$ cat src/rtl/ae_memorizer.sv
// AE event memorizer: captures one channel-hit word per sample tick into
// alternating DEPTH-word RAM banks, flagging full banks and event completion.
module ae_memorizer #(
  parameter int CH_W    = 16,
  parameter int DEPTH   = 200,
  parameter int END_GAP = 4,
  parameter int HOLDOFF = 8
) (
  input  logic            clk,
  input  logic            reset,
  input  logic            enable,
  input  logic            sample_tick,
  input  logic            trigger,
  input  logic [CH_W-1:0] ch_in,
  output logic            we,
  output logic [8:0]      waddr,
  output logic [CH_W-1:0] wdata,
  output logic            bank0_full,
  output logic            bank1_full,
  output logic            memorization_completed,
  output logic [7:0]      idx_final,
  output logic            recording
);

  localparam int GAP_W  = $clog2(END_GAP + 1);
  localparam int HOLD_W = $clog2(HOLDOFF + 1);
  localparam logic [7:0]        LAST_IDX = 8'(DEPTH - 1);
  localparam logic [GAP_W-1:0]  GAP_END  = GAP_W'(END_GAP);
  localparam logic [HOLD_W-1:0] HOLD_END = HOLD_W'(HOLDOFF);

  typedef enum logic [1:0] {S_IDLE, S_RECORD, S_HOLDOFF} state_t;

  state_t            state, state_nxt;
  logic [7:0]        idx, idx_nxt;
  logic              wr_bank, wr_bank_nxt;
  logic [GAP_W-1:0]  gap_cnt, gap_nxt, gap_sat;
  logic [HOLD_W-1:0] hold_cnt, hold_nxt, hold_sat;

  logic              we_nxt, b0_nxt, b1_nxt, mc_nxt, rec_nxt;
  logic [8:0]        waddr_nxt;
  logic [CH_W-1:0]   wdata_nxt;
  logic [7:0]        idx_final_nxt;

  always_ff @(posedge clk or negedge reset) begin
    if (!reset) begin
      state                  <= S_IDLE;
      idx                    <= '0;
      wr_bank                <= 1'b0;
      gap_cnt                <= '0;
      hold_cnt               <= '0;
      we                     <= 1'b0;
      waddr                  <= '0;
      wdata                  <= '0;
      bank0_full             <= 1'b0;
      bank1_full             <= 1'b0;
      memorization_completed <= 1'b0;
      idx_final              <= '0;
      recording              <= 1'b0;
    end else begin
      state                  <= state_nxt;
      idx                    <= idx_nxt;
      wr_bank                <= wr_bank_nxt;
      gap_cnt                <= gap_nxt;
      hold_cnt               <= hold_nxt;
      we                     <= we_nxt;
      waddr                  <= waddr_nxt;
      wdata                  <= wdata_nxt;
      bank0_full             <= b0_nxt;
      bank1_full             <= b1_nxt;
      memorization_completed <= mc_nxt;
      idx_final              <= idx_final_nxt;
      recording              <= rec_nxt;
    end
  end

  always_comb begin
    state_nxt     = state;
    idx_nxt       = idx;
    wr_bank_nxt   = wr_bank;
    gap_nxt       = gap_cnt;
    hold_nxt      = hold_cnt;
    we_nxt        = 1'b0;
    waddr_nxt     = waddr;
    wdata_nxt     = wdata;
    b0_nxt        = 1'b0;
    b1_nxt        = 1'b0;
    mc_nxt        = 1'b0;
    idx_final_nxt = idx_final;
    gap_sat       = (gap_cnt == GAP_END) ? gap_cnt : gap_cnt + GAP_W'(1);
    hold_sat      = (hold_cnt == HOLD_END) ? hold_cnt : hold_cnt + HOLD_W'(1);

    case (state)
      S_IDLE: begin
        if (sample_tick && trigger && enable) begin
          we_nxt    = 1'b1;
          waddr_nxt = {wr_bank, 8'd0};
          wdata_nxt = ch_in;
          idx_nxt   = 8'd1;
          gap_nxt   = '0;
          state_nxt = S_RECORD;
        end
      end

      S_RECORD: begin
        if (!enable) begin
          // Forced end: idx==0 means the last write already flipped the bank.
          mc_nxt        = 1'b1;
          idx_final_nxt = idx;
          if (idx != 8'd0) wr_bank_nxt = ~wr_bank;
          idx_nxt       = '0;
          hold_nxt      = '0;
          state_nxt     = S_HOLDOFF;
        end else if (sample_tick) begin
          we_nxt    = 1'b1;
          waddr_nxt = {wr_bank, idx};
          wdata_nxt = ch_in;
          gap_nxt   = trigger ? '0 : gap_sat;
          if (idx == LAST_IDX) begin
            b0_nxt      = ~wr_bank;
            b1_nxt      = wr_bank;
            idx_nxt     = '0;
            wr_bank_nxt = ~wr_bank;
          end else begin
            idx_nxt = idx + 8'd1;
          end
          // The gap-closing tick is still written; next event uses the other bank.
          if (!trigger && (gap_sat == GAP_END)) begin
            mc_nxt        = 1'b1;
            idx_final_nxt = idx + 8'd1;
            wr_bank_nxt   = ~wr_bank;
            idx_nxt       = '0;
            hold_nxt      = '0;
            state_nxt     = S_HOLDOFF;
          end
        end
      end

      S_HOLDOFF: begin
        if (sample_tick) begin
          hold_nxt = hold_sat;
          if (hold_sat == HOLD_END) state_nxt = S_IDLE;
        end
      end

      default: state_nxt = S_IDLE;
    endcase

    rec_nxt = (state_nxt == S_RECORD);
  end

endmodule

$ cat config.mk
export PLATFORM = asap7
export DESIGN_NAME = ae_memorizer
export DESIGN_NICKNAME = d
export VERILOG_FILES = /design/src/rtl/ae_memorizer.sv
export SDC_FILE = /design/constraint.sdc
export NUM_CORES = 1
export LEC_CHECK = 0
export BUFFER_PORTS_ARGS = -buffer_cell BUFx2_ASAP7_75t_R
export CAP_MARGIN = 20
export CORE_MARGIN = 0.75
export CORE_UTILIZATION = 54
export CORNER = WC
export CTS_CLUSTER_DIAMETER = 20
export DETAILED_ROUTE_END_ITERATION = 6
export MAX_ROUTING_LAYER = M5
export PLACE_DENSITY_LB_ADDON = 0.3
export SYNTH_ARGS = -nofsm -noshare
export SYNTH_HDL_FRONTEND = slang
export SYNTH_SLANG_ARGS = --single-unit
$ cat constraint.sdc
# times in ps, capacitances in fF
create_clock -name clk -period 525 [get_ports clk]
set_input_delay 26.25 -clock clk [delete_from_list [all_inputs] [get_ports clk]]
set_output_delay 26.25 -clock clk [all_outputs]
set_load 0.5 [all_outputs]
### Word-level counts from Yosys, hierarchy flattened

Index checks and enable logic that the tools add are counted.

* $add $sub $neg: 3
* eq/ne operators: 17
* mux-type cells: 57
* bitwise operators: 1
* reductions and logical operators: 14

Operator list (count)
* two-way mux 8 bit: 8
* two-way mux 16 bit: 3
* one-hot mux 16 bit (2 select lines): 1
* two-way mux 9 bit: 3
* two-way mux 1 bit: 20
* two-way mux 4 bit: 5
* one-hot mux 9 bit (2 select lines): 1
* one-hot mux 8 bit (2 select lines): 1
* two-way mux 3 bit: 5
* two-way mux 2 bit: 6
* AND reduction 4 bit: 3
* adder 8 x 1 -> 8 bit (second input constant): 1
* equality test 4 bit (second input constant): 2
* equality test 8 bit (second input constant): 1
* != test 2 bit (second input constant): 4
* one-hot mux 4 bit (2 select lines): 1
* nonzero test 8 bit: 1
* equality test 3 bit (second input constant): 2
* != test 3 bit (second input constant): 2
* one-hot mux 2 bit (3 select lines): 1
* one-hot mux 3 bit (2 select lines): 1
* AND reduction 3 bit: 2
* nonzero test 2 bit: 3
* adder 4 x 1 -> 4 bit (second input constant): 1
* other kinds (10): 14

* bits in registers: 56
* bits of input ports: 21
* output and inout bits: 38
* logic and storage cells: 105

### Depth between registers and ports, before layout

Gate-level depths: netlist (run 1).

* depth after elaboration: 9
* mapped depth: 7
* depth with buffers taken out: 6

### Worst setup path before layout (run 1)

Ideal clock, no wire load.

* kind: reg2reg
* from: register idx[1]
* to: register wr_bank
* library setup time: 37.4 ps
* arrival time: 391.0 ps
* required time: 487.6 ps
* setup slack: 96.6 ps
* cell stages (with the launch flop): 7
* path buffers: 1
* clock period less this slack: 428.4 ps
* path through: DFFASRHQNx1 > OR3x1 > OR5x1 > AND4x2 > BUFx6f > OR3x1 > XNOR2x1

* longest elaborated chain between the ends: 3
* elaborated cells between the ends (all ways): 5
* classes of those cells: 2 x eq/ne; 3 x reduce/logical

RTL lines
* start: declaration: line 34 `logic [7:0] idx, idx_nxt;`
* start signal: assignment: line 61 `idx <= idx_nxt;`
* equality test 8 bit / nonzero test 8 bit (equally long branches): line 118, 109
* != test 3 x 1 -> 1 bit (no source line) / nonzero test 2 bit (equally long branches)
* AND reduction 4 bit (no source line) *
* end signal: assignment: line 62 `wr_bank <= wr_bank_nxt;`
* end: declaration: line 35 `logic wr_bank, wr_bank_nxt;`

Mark *: on every way between the ends. The rest lies on a longest branch, timed or not.
A chain may end at the register's enable or synchronous reset.

### Final worst setup path (run 1)

Ends and elaborated chain as after synthesis.

==> results.sh, run 1 <==
export IMPL_cts_buffers=5
export IMPL_grt_pass1_wl_um=1310
export IMPL_slowest_delay_ps=136
export IMPL_synthCells=300
export IMPL_worstSetupEndpointType="flop"
export IMPL_wl_per_cell_um=1.60
export IMPL_slew_viol_final=0
export IMPL_drt_iter0_drc=66
export IMPL_critical_path_required_ps=584
export IMPL_die_h_um=10.3
export IMPL_die_w_um=10.3
export IMPL_antenna_left=0
export IMPL_reg2reg_from="idx[1]$_DFFE_PN0P_"
export IMPL_drtPass1Iterations=3
export IMPL_path_class="flop to flop"
export IMPL_port_buffer_count=58
export IMPL_path_delay_family="simple AND/OR/NAND/NOR gates"
export IMPL_root_buffer="BUFx2"
export IMPL_multi_input_area_um2=16.4
export IMPL_ys_ff_latch=55
export IMPL_final_seq_area_um2=20.8
export IMPL_fillers=396
export IMPL_synth_warnings=1
export IMPL_initial_core_util_pct=54.9
export IMPL_vdd_drop_max_v=0.00183
export IMPL_fin_nets=458
export IMPL_cts_sinks=55
export IMPL_slew_headroom_pct=18.0
export IMPL_status="completed"
export IMPL_cts_tree="built"
export IMPL_power_leakage_nw=519
export IMPL_clkTransAtPathRegs_ps=69
export IMPL_clock_path_buffers=2
export IMPL_critPathSlowestCell="DFFASRHQNx1"
export IMPL_path_cells="OR3x1 > OR5x1 > AND4x2 > OR3x1 > XNOR2x1"
export IMPL_cp_num_buf_inv=0
export IMPL_synthesis_area_um2=41.5
export IMPL_grt_setup_unrepaired="false"
export IMPL_combPwrFrac_pct=43.5
export IMPL_worstMarginPinSlew_ps=262
export IMPL_dp_hpwl_um=574
export IMPL_post_route_period_util_pct=84.4
export IMPL_hold_class="input port to flop"
export IMPL_syn_area_per_cell_um2=0.138
export IMPL_synth_top_cells_by_count="INVx1, DFFASRHQNx1, AO21x1"
export IMPL_synth_distinct_cells=33
export IMPL_hp_start="ch_in[6]"
export IMPL_grt_overflow_total=0
export IMPL_grt_pass1_vias=2880
export IMPL_syn2layout_area_growth_pct=25.0
export IMPL_hold_viol=0
export IMPL_htree_levels=2
export IMPL_ys_top_cells_by_area="DFFASRHQNx1, AO21x1, INVx1"
export IMPL_insertion_delay_ps=87
export IMPL_core_area_um2=75.6
export IMPL_synth_top_area_share_pct=50.2
export IMPL_drc_errors=0
export IMPL_synth_most_common_cell="INVx1"
export IMPL_cp_data_arrival_time_ps=502
export IMPL_p_total_w=0.000322
export IMPL_cp_max_fo=11
export IMPL_post_route_util_pct=68.7
export IMPL_worstSetupStartpoint="idx[1]$_DFFE_PN0P_"
export IMPL_synth_top_area_cell="DFFASRHQNx1"
export IMPL_p_int_w=0.000210
export IMPL_fmax_mhz=2260
export IMPL_drt_vias_per_instance=6.34
export IMPL_routabilityCongestion=0.579
export IMPL_antenna_cells_inserted=0
export IMPL_num_rows=32
export IMPL_dieArea_um2=105
export IMPL_totalWireLength_um=803
export IMPL_skew_ps=11.9
export IMPL_crit_top_cell="OR3x1"
export IMPL_fin_crit_ps=443
export IMPL_setup_tns_ps=0
export IMPL_swShare_pct=34.7
export IMPL_finalSetupViolations=0
export IMPL_pwr_share_seq_pct=42.0
export IMPL_drive_gt1_share_pct=32.7
export IMPL_ys_async_sr_fraction_pct=100
export IMPL_ys_flop_type="DFFASRHQNx1"
export IMPL_startpoint_type="flop"
export IMPL_num_vias=3178
export IMPL_io_pins=59
export IMPL_grt_usage_pct=11.9
export IMPL_grt_max_degree=54
export IMPL_p_per_area_nw_per_um2=6210
export IMPL_power_switching_w=0.000112
export IMPL_r2r_slack_ps=82
export IMPL_seq_area_frac_synth_pct=50.2
export IMPL_p_clk_share_pct=14.5
export IMPL_maxCapViolations=0
[power by group through the flow]
stage / combinational [W] / clock [W] / sequential [W]
after global placement: 0.000135 / 0 / 0.000138
after floorplan: 0.0000996 / 0 / 0.000137
final: 0.000140 / 0.0000468 / 0.000135
after detailed placement: 0.000136 / 0 / 0.000138
after global routing: 0.000149 / 0.0000498 / 0.000137
after CTS: 0.000139 / 0.0000478 / 0.000135
[through the flow]
stage / setup slack [ps] / area, um2 / hold WS, ps / cells
6_report: 82.0 / 51.9 / 4.33 / 501
3_5_place_dp: 87.3 / 48.8 / 81.1 / 461
3_3_place_gp: 95.8 / 48.8 / 81.4 / 461
2_1_floorplan: 96.6 / 43.9 / -2.00 / 354
4_1_cts: 82.4 / 51.0 / 0.0617 / 489
5_1_grt: 69.1 / 51.9 / 0.0939 / 501
[flip-flops by register name (all words and copies together) (netlist names)]
register                count
wdata                      16
waddr                       9
idx                         8
idx_final                   8
hold_cnt                    4
gap_cnt                     3
state                       2
bank0_full                  1
bank1_full                  1
memorization_completed      1
we                          1
wr_bank                     1
[cells by family after synthesis]
group,synth area share (%)
AO/OA/AOI/OAI,19.7
buffers and inverters,10.2
XOR/XNOR,1.97
AND/OR/NAND/NOR,17.8
other,0.105
flip-flops,50.2
[layer usage]
metal  wire, um  up-vias  part of all wire (%)  GRT usage (%)
M7            0        -                     0              -
M6            0        0                     0              -
M5           25        0                   3.1           2.66
M4           73       34                   9.1           2.43
M3          408      210                    51           18.6
M2          296     1719                    37           20.8
M1            -     1215                     -              -
[final timing paths]
path,to,depth (start not counted)
worst max-delay path,wr_bank$_DFFE_PN0P_,5
worst min-delay path,wdata[6]$_DFFE_PN0P_,4
worst max register to register,wr_bank$_DFFE_PN0P_,5
worst min register to register,idx_final[3]$_DFFE_PN0P_,1
max in group asynchronous,wdata[9]$_DFFE_PN0P_,4
min in group asynchronous,idx_final[0]$_DFFE_PN0P_,3
[placed cells by master (no fill, tap or decap), drive strengths merged]
master	count
NOR2	11
OAI21	3
AOI22	1
AND3	29
AO31	1
AND4	5
AO211	1
INV	61
AND5	5
OA211	4
DFFASRHQN	55
OA21	11
OR4	3
OR2	5
NOR3	1
AO21	44
TIEHI	55
OR3	5
AO32	9
AO221	2
BUF	102
AOI21	2
OR5	2
XNOR2	4
NAND2	4
AOI211	1
AND2	10
XOR2	1
[tightest hold or removal path, delay by kind of cell]
family | cells | cell delay, ps
AOI/OAI and AO/OA | 1 | 28
buffers and inverters | 2 | 49
and+or+nand+nor | 1 | 22
[repair_timing]
item                                   4_1_cts  5_1_grt
setup buffers                                0        0
resized for setup                            0        0
hold buffers                                21       12
endpoints found under the hold margin       72       12
[area by class of cell]
cell class              count  area share, %
tie cells                  55           4.63
inverters                  61           5.20
flip-flops and latches     55           40.2
well taps                  64           3.60
clock buffers               7           1.43
multi-input cells         164           31.6
repair buffers             95           13.4
Note: power is estimated with default switching activity, not from simulation.
==> inputs of run 2 (changes only) <==
CORE_UTILIZATION = 51   (was 54)
clock period = 360 ps   (was 525 ps; I/O delays follow)
==> results.sh, run 2 (synthesis results as in run 1) <==
export IMPL_worstMarginPinSlew_ps=243
export IMPL_largest_reg_flops=16
export IMPL_status="finished, violations left"
export IMPL_slew_viol_final=0
export IMPL_vdd_drop_max_v=0.00340
export IMPL_drt_iter0_drc=87
export IMPL_cts_buffers=5
export IMPL_fin_ws_ps=-37.1
export IMPL_hold_viol=0
export IMPL_routabilityCongestion=0.655
export IMPL_largest_register="wdata"
export IMPL_drtPass1Iterations=4
export IMPL_wl_per_cell_um=1.65
export IMPL_worstSetupEndpointType="flop"
export IMPL_insertion_delay_ps=91
export IMPL_cp_data_arrival_time_ps=462
export IMPL_fin_crit_ps=397
export IMPL_root_buffer="BUFx2"
export IMPL_die_w_um=10.5
export IMPL_hold_class="input port to flop"
export IMPL_fin_nets=529
export IMPL_fillers=394
export IMPL_reg2reg_from="idx[2]$_DFFE_PN0P_"
export IMPL_grt_use_m2_pct=23.4
export IMPL_layout_commonest_cell="BUFx2"
export IMPL_worstSetupStartpoint="idx[2]$_DFFE_PN0P_"
export IMPL_totalWireLength_um=947
export IMPL_grt_pass1_vias=3303
export IMPL_power_leakage_nw=691
export IMPL_dp_cells=508
export IMPL_grt_overflow_total=0
export IMPL_grtUsagem4_pct=2.46
export IMPL_num_vias=3589
export IMPL_antenna_cells_inserted=0
export IMPL_skew_ps=11.6
export IMPL_slew_headroom_pct=24.0
export IMPL_grt_usage_pct=13.7
export IMPL_maxCapViolations=0
export IMPL_p_per_area_nw_per_um2=8770
export IMPL_clock_path_buffers=2
export IMPL_drc_errors=0
export IMPL_cts_sinks=55
export IMPL_grt_max_degree=37
export IMPL_dieArea_um2=111
export IMPL_cp_max_fo=5
export IMPL_finalSetupViolations=40
export IMPL_drive_gt1_share_pct=43.8
export IMPL_num_rows=33
export IMPL_port_buffer_count=58
export IMPL_final_cells=575
export IMPL_path_cells="OR3x1 > OR5x1 > AND4x2 > OR3x1 > XNOR2x1"
export IMPL_mostFrequentLayoutCells="BUFx2, INVx1, DFFASRHQNx1, TIEHIx1, AO21x1"
export IMPL_hp_start="sample_tick"
export IMPL_grt_pass1_wl_um=1500
export IMPL_cts_tree="built"
export IMPL_drt_vias_per_instance=6.24
export IMPL_slowest_delay_ps=120
export IMPL_top_regs="wdata x16, waddr x9"
export IMPL_m3_usage_pct=22.7
export IMPL_io_pins=59
export IMPL_path_class="flop to flop"
export IMPL_dp_hpwl_um=649
export IMPL_htree_levels=2
export IMPL_startpoint_type="flop"
export IMPL_fmax_mhz=2520
export IMPL_syn2layout_area_growth_pct=43.0
export IMPL_grt_busiest_layer="M2"
export IMPL_crit_top_cell="OR3x1"
export IMPL_grt_setup_unrepaired="true"
export IMPL_post_route_period_util_pct=110
export IMPL_antenna_left=0
export IMPL_core_area_um2=79.9
export IMPL_failed_checks="negative setup slack"
export IMPL_die_h_um=10.5
export IMPL_initial_core_util_pct=52.0
export IMPL_critPathSlowestCell="DFFASRHQNx1"
export IMPL_clkTransAtPathRegs_ps=80
export IMPL_setup_tns_ps=-672
export IMPL_critical_path_required_ps=425
run 2: cell types whose count changed in the layout (fill, tap and decap cells not counted), sizes merged:
cell	change
AND4	+1
BUF	+68
INV	+3
run 2: worst paths after layout:
| path | end | slack, ps | depth (start not counted) |
|---|---|---|---|
| worst max-delay path | wr_bank$_DFFE_PN0P_ | -37 | 5 |
| worst min-delay path | state[1]$_DFF_PN0_ | 10 | 5 |
| worst max register to register | wr_bank$_DFFE_PN0P_ | -37 | 5 |
| worst min register to register | idx_final[3]$_DFFE_PN0P_ | 79 | 1 |
| max in group asynchronous | gap_cnt[0]$_DFFE_PN0P_ | 242 | 5 |
| min in group asynchronous | wdata[2]$_DFFE_PN0P_ | 27 | 6 |
run 2: per-layer routing:
| metal | part of all wire [%] | routed length [um] |
|---|---|---|
| M5 | 2.9 | 27 |
| M6 | 0 | 0 |
| M4 | 10 | 96 |
| M7 | 0 | 0 |
| M3 | 53 | 501 |
| M2 | 34 | 322 |
run 2: layout make-up:
type / instances / area, um2 / area share, %
clock inverter: 3 / 0.292 / 0.491
tie: 55 / 2.41 / 4.05
clock buffer: 5 / 0.365 / 0.614
inverter: 61 / 2.78 / 4.69
sequential: 55 / 20.8 / 35.1
tap: 66 / 1.92 / 3.24
timing repair buffer: 165 / 13.6 / 22.9
multi-input combinational: 165 / 17.2 / 28.9
run 2: report_power, final:
group | switching, W | total, W | internal (W) | leakage [nW]
logic | 0.000119 | 0.000262 | 0.000142 | 568
registers | 0.0000196 | 0.000196 | 0.000176 | 114
clock network | 0.0000470 | 0.0000631 | 0.0000161 | 9.66
run 2: critical path, delay by kind of cell (launching register included):
kind          cells  cell delay [ps]
xor+xnor          1               19
flops             1              120
simple gates      4              230
run 2: timing repair:
item                                    4_1_cts  5_1_grt
endpoints found under the setup margin       46       51
resized for setup                            14       30
setup buffers                                 9        7
hold buffers                                 38        1
pin swaps                                    16       31
endpoints found under the hold margin        53        1
gates cloned                                  3        1
run 2: metrics by stage:
step / hold slack, ps / total power, W / worst slack, ps / utilization (%) / cell area (um2)
5_1_grt: 2.17 / 0.000542 / -47.0 / 74.4 / 59.4
3_3_place_gp: 52.7 / 0.000422 / -20.8 / 65.9 / 52.6
4_1_cts: 2.42 / 0.000504 / -31.8 / 71.9 / 57.4
2_1_floorplan: -10.2 / 0.000347 / -68.3 / - / 44.1
6_report: 10.2 / 0.000521 / -37.1 / 74.4 / 59.4
3_5_place_dp: 54.8 / 0.000425 / -28.2 / 65.9 / 52.6
==> inputs of run 3 (changes only) <==
ABC_AREA = 1   (was not set)
==> results.sh, run 3 <==
export IMPL_cp_data_arrival_time_ps=466
export IMPL_die_w_um=10.7
export IMPL_synthesis_area_um2=42.9
export IMPL_p_int_w=0.000383
export IMPL_combPwrFrac_pct=49.3
export IMPL_cts_tree="built"
export IMPL_hold_class="input port to flop"
export IMPL_num_vias=3381
export IMPL_layout_commonest_cell="BUFx2"
export IMPL_maxCapViolations=0
export IMPL_wl_per_cell_um=1.43
export IMPL_ys_async_sr_fraction_pct=100
export IMPL_grt_overflow_total=0
export IMPL_drive_gt1_share_pct=48.0
export IMPL_reg2reg_from="gap_cnt[0]$_DFFE_PN0P_"
export IMPL_synth_warnings=1
export IMPL_critical_path_required_ps=419
export IMPL_synth_most_common_cell="INVx1"
export IMPL_core_area_um2=81.3
export IMPL_slew_viol_final=0
export IMPL_largest_reg_flops=16
export IMPL_num_rows=33
export IMPL_worstSetupStartpoint="gap_cnt[0]$_DFFE_PN0P_"
export IMPL_startpoint_type="flop"
export IMPL_synth_top_area_share_pct=48.6
export IMPL_grt_pass1_vias=3332
export IMPL_ys_flop_type="DFFASRHQNx1"
export IMPL_drc_errors=0
export IMPL_failed_checks="negative setup slack"
export IMPL_cp_endpoint="hold_cnt[3]$_DFFE_PN0P_"
export IMPL_mostFrequentLayoutCells="BUFx2, DFFASRHQNx1, TIEHIx1"
export IMPL_root_buffer="BUFx2"
export IMPL_antenna_left=0
export IMPL_fin_crit_ps=407
export IMPL_routabilityCongestion=0.622
export IMPL_worstMarginPinSlew_ps=102
export IMPL_p_per_area_nw_per_um2=9800
export IMPL_r2r_slack_ps=-47
export IMPL_synth_distinct_cells=27
export IMPL_p_clk_share_pct=10.1
export IMPL_clock_path_buffers=2
export IMPL_post_route_period_util_pct=113
export IMPL_totalWireLength_um=846
export IMPL_grt_pass1_wl_um=1420
export IMPL_fin_ws_ps=-47.0
export IMPL_die_h_um=10.7
export IMPL_drtPass1Iterations=2
export IMPL_power_switching_w=0.000240
export IMPL_top_regs="wdata x16, waddr x9"
export IMPL_slowest_delay_ps=132
export IMPL_finalSetupViolations=54
export IMPL_dieArea_um2=114
export IMPL_fin_nets=547
export IMPL_skew_ps=14.7
export IMPL_cts_sinks=55
export IMPL_cp_max_fo=8
export IMPL_synthCells=298
export IMPL_syn_area_per_cell_um2=0.144
export IMPL_insertion_delay_ps=93
export IMPL_pwr_share_seq_pct=40.5
export IMPL_dp_hpwl_um=568
export IMPL_rr_worst_depth=8
export IMPL_initial_core_util_pct=52.8
export IMPL_path_cells="NOR2x1 > INVx2 > OA21x2 > OAI21x1 > NAND2x2 > NAND2x2 > NAND2x1 > OAI21x1"
export IMPL_port_buffer_count=58
export IMPL_rr_endpoint="hold_cnt[3]$_DFFE_PN0P_"
export IMPL_worstSetupEndpointType="flop"
export IMPL_post_route_util_pct=78.2
export IMPL_slew_headroom_pct=68.2
export IMPL_synth_top_area_cell="DFFASRHQNx1"
export IMPL_power_leakage_nw=729
export IMPL_io_pins=59
export IMPL_seq_area_frac_synth_pct=48.6
export IMPL_syn2layout_area_growth_pct=48.2
export IMPL_path_class="flop to flop"
export IMPL_vdd_drop_max_v=0.00344
export IMPL_largest_register="wdata"
export IMPL_critPathSlowestCell="DFFASRHQNx1"
export IMPL_fmax_mhz=2460
export IMPL_drt_vias_per_instance=5.70
export IMPL_grt_usage_pct=12.6
export IMPL_grt_max_degree=56
export IMPL_hold_viol=0
export IMPL_ys_ff_latch=55
export IMPL_htree_levels=2
export IMPL_clkTransAtPathRegs_ps=79
export IMPL_ys_top_cells_by_area="DFFASRHQNx1, OAI21x1, NAND2x1"
export IMPL_grt_setup_unrepaired="true"
export IMPL_status="finished, violations left"
export IMPL_cts_buffers=5
export IMPL_drt_iter0_drc=75
export IMPL_synth_top_cells_by_count="INVx1, DFFASRHQNx1, NAND2x1"
export IMPL_setup_tns_ps=-1668
export IMPL_swShare_pct=38.5
export IMPL_antenna_cells_inserted=0
-- run 3: worst min-delay path by stage --
stage | start | to | slack [ps] | cells after the start
floorplan | reset | bank0_full$_DFF_PN0_ | -10 | 0
global placement | ch_in[2] | wdata[2]$_DFFE_PN0P_ | 55 | 3
detailed placement | ch_in[9] | wdata[9]$_DFFE_PN0P_ | 56 | 3
CTS | enable | idx_final[5]$_DFFE_PN0P_ | 4 | 4
global route | enable | idx_final[5]$_DFFE_PN0P_ | 6 | 4
finish | trigger | gap_cnt[1]$_DFFE_PN0P_ | 10 | 6
-- run 3: worst max-delay path, delay by kind of cell (launching register included) --
kind / cells / cell delay [ps]
buffers and inverters: 1 / 20
flip-flops: 1 / 132
AO/OA/AOI/OAI: 3 / 79
AND/OR/NAND/NOR: 4 / 142
-- run 3: stage by stage --
stage	worst slack [ps]	instances	area [um2]	hold slack, ps	power (W)
floorplan	-32.5	352	45.7	-10.2	0.000443
global placement	-27.5	504	53.9	54.6	0.000529
detailed placement	-35.6	504	53.9	55.5	0.000534
CTS	-48.6	588	62.0	4.47	0.000615
global route	-62.6	593	63.6	6.42	0.000649
finish	-47.0	593	63.6	10.2	0.000623
-- run 3: what timing repair did --
item | in CTS | in global routing
gates cloned | 4 | 0
hold buffers | 53 | 0
endpoints found under the hold margin | 73 | 0
pin swaps | 14 | 25
endpoints found under the setup margin | 52 | 55
setup buffers | 19 | 7
-- run 3: power by group through the flow --
stage	combinational [W]	sequential [W]	clock, W
6_report	0.000308	0.000253	0.0000632
3_3_place_gp	0.000274	0.000255	0
3_5_place_dp	0.000277	0.000256	0
4_1_cts	0.000299	0.000252	0.0000640
2_1_floorplan	0.000185	0.000258	0
5_1_grt	0.000325	0.000256	0.0000678
-- run 3: metal layers --
| metal | wire length, um | vias to the layer above | track usage, % |
|---|---|---|---|
| M1 | - | 1323 | - |
| M2 | 289 | 1834 | 21.6 |
| M5 | 30 | 0 | 3.04 |
| M6 | 0 | 0 | - |
| M4 | 69 | 39 | 2.09 |
| M7 | 0 | - | - |
| M3 | 456 | 185 | 20.6 |
-- run 3: cell families (layout without fill, tap and decap cells) --
group,count (synthesis),after routing,synth area share [%]
other cells,1,55,0.102
flops,55,55,48.6
xor+xnor,8,8,2.99
simple gates,90,90,19.7
buf+inv,75,250,9.79
compound gates,69,69,18.9
-- run 3: area by class of cell --
type,count,area (um2)
clock inverter,3,0.481
multi-input combinational,167,19.9
clock buffer,5,0.365
timing repair buffer,180,14.8
inverter,62,2.86
tie,55,2.41
fill,341,17.7
tap,66,1.92
sequential,55,20.8
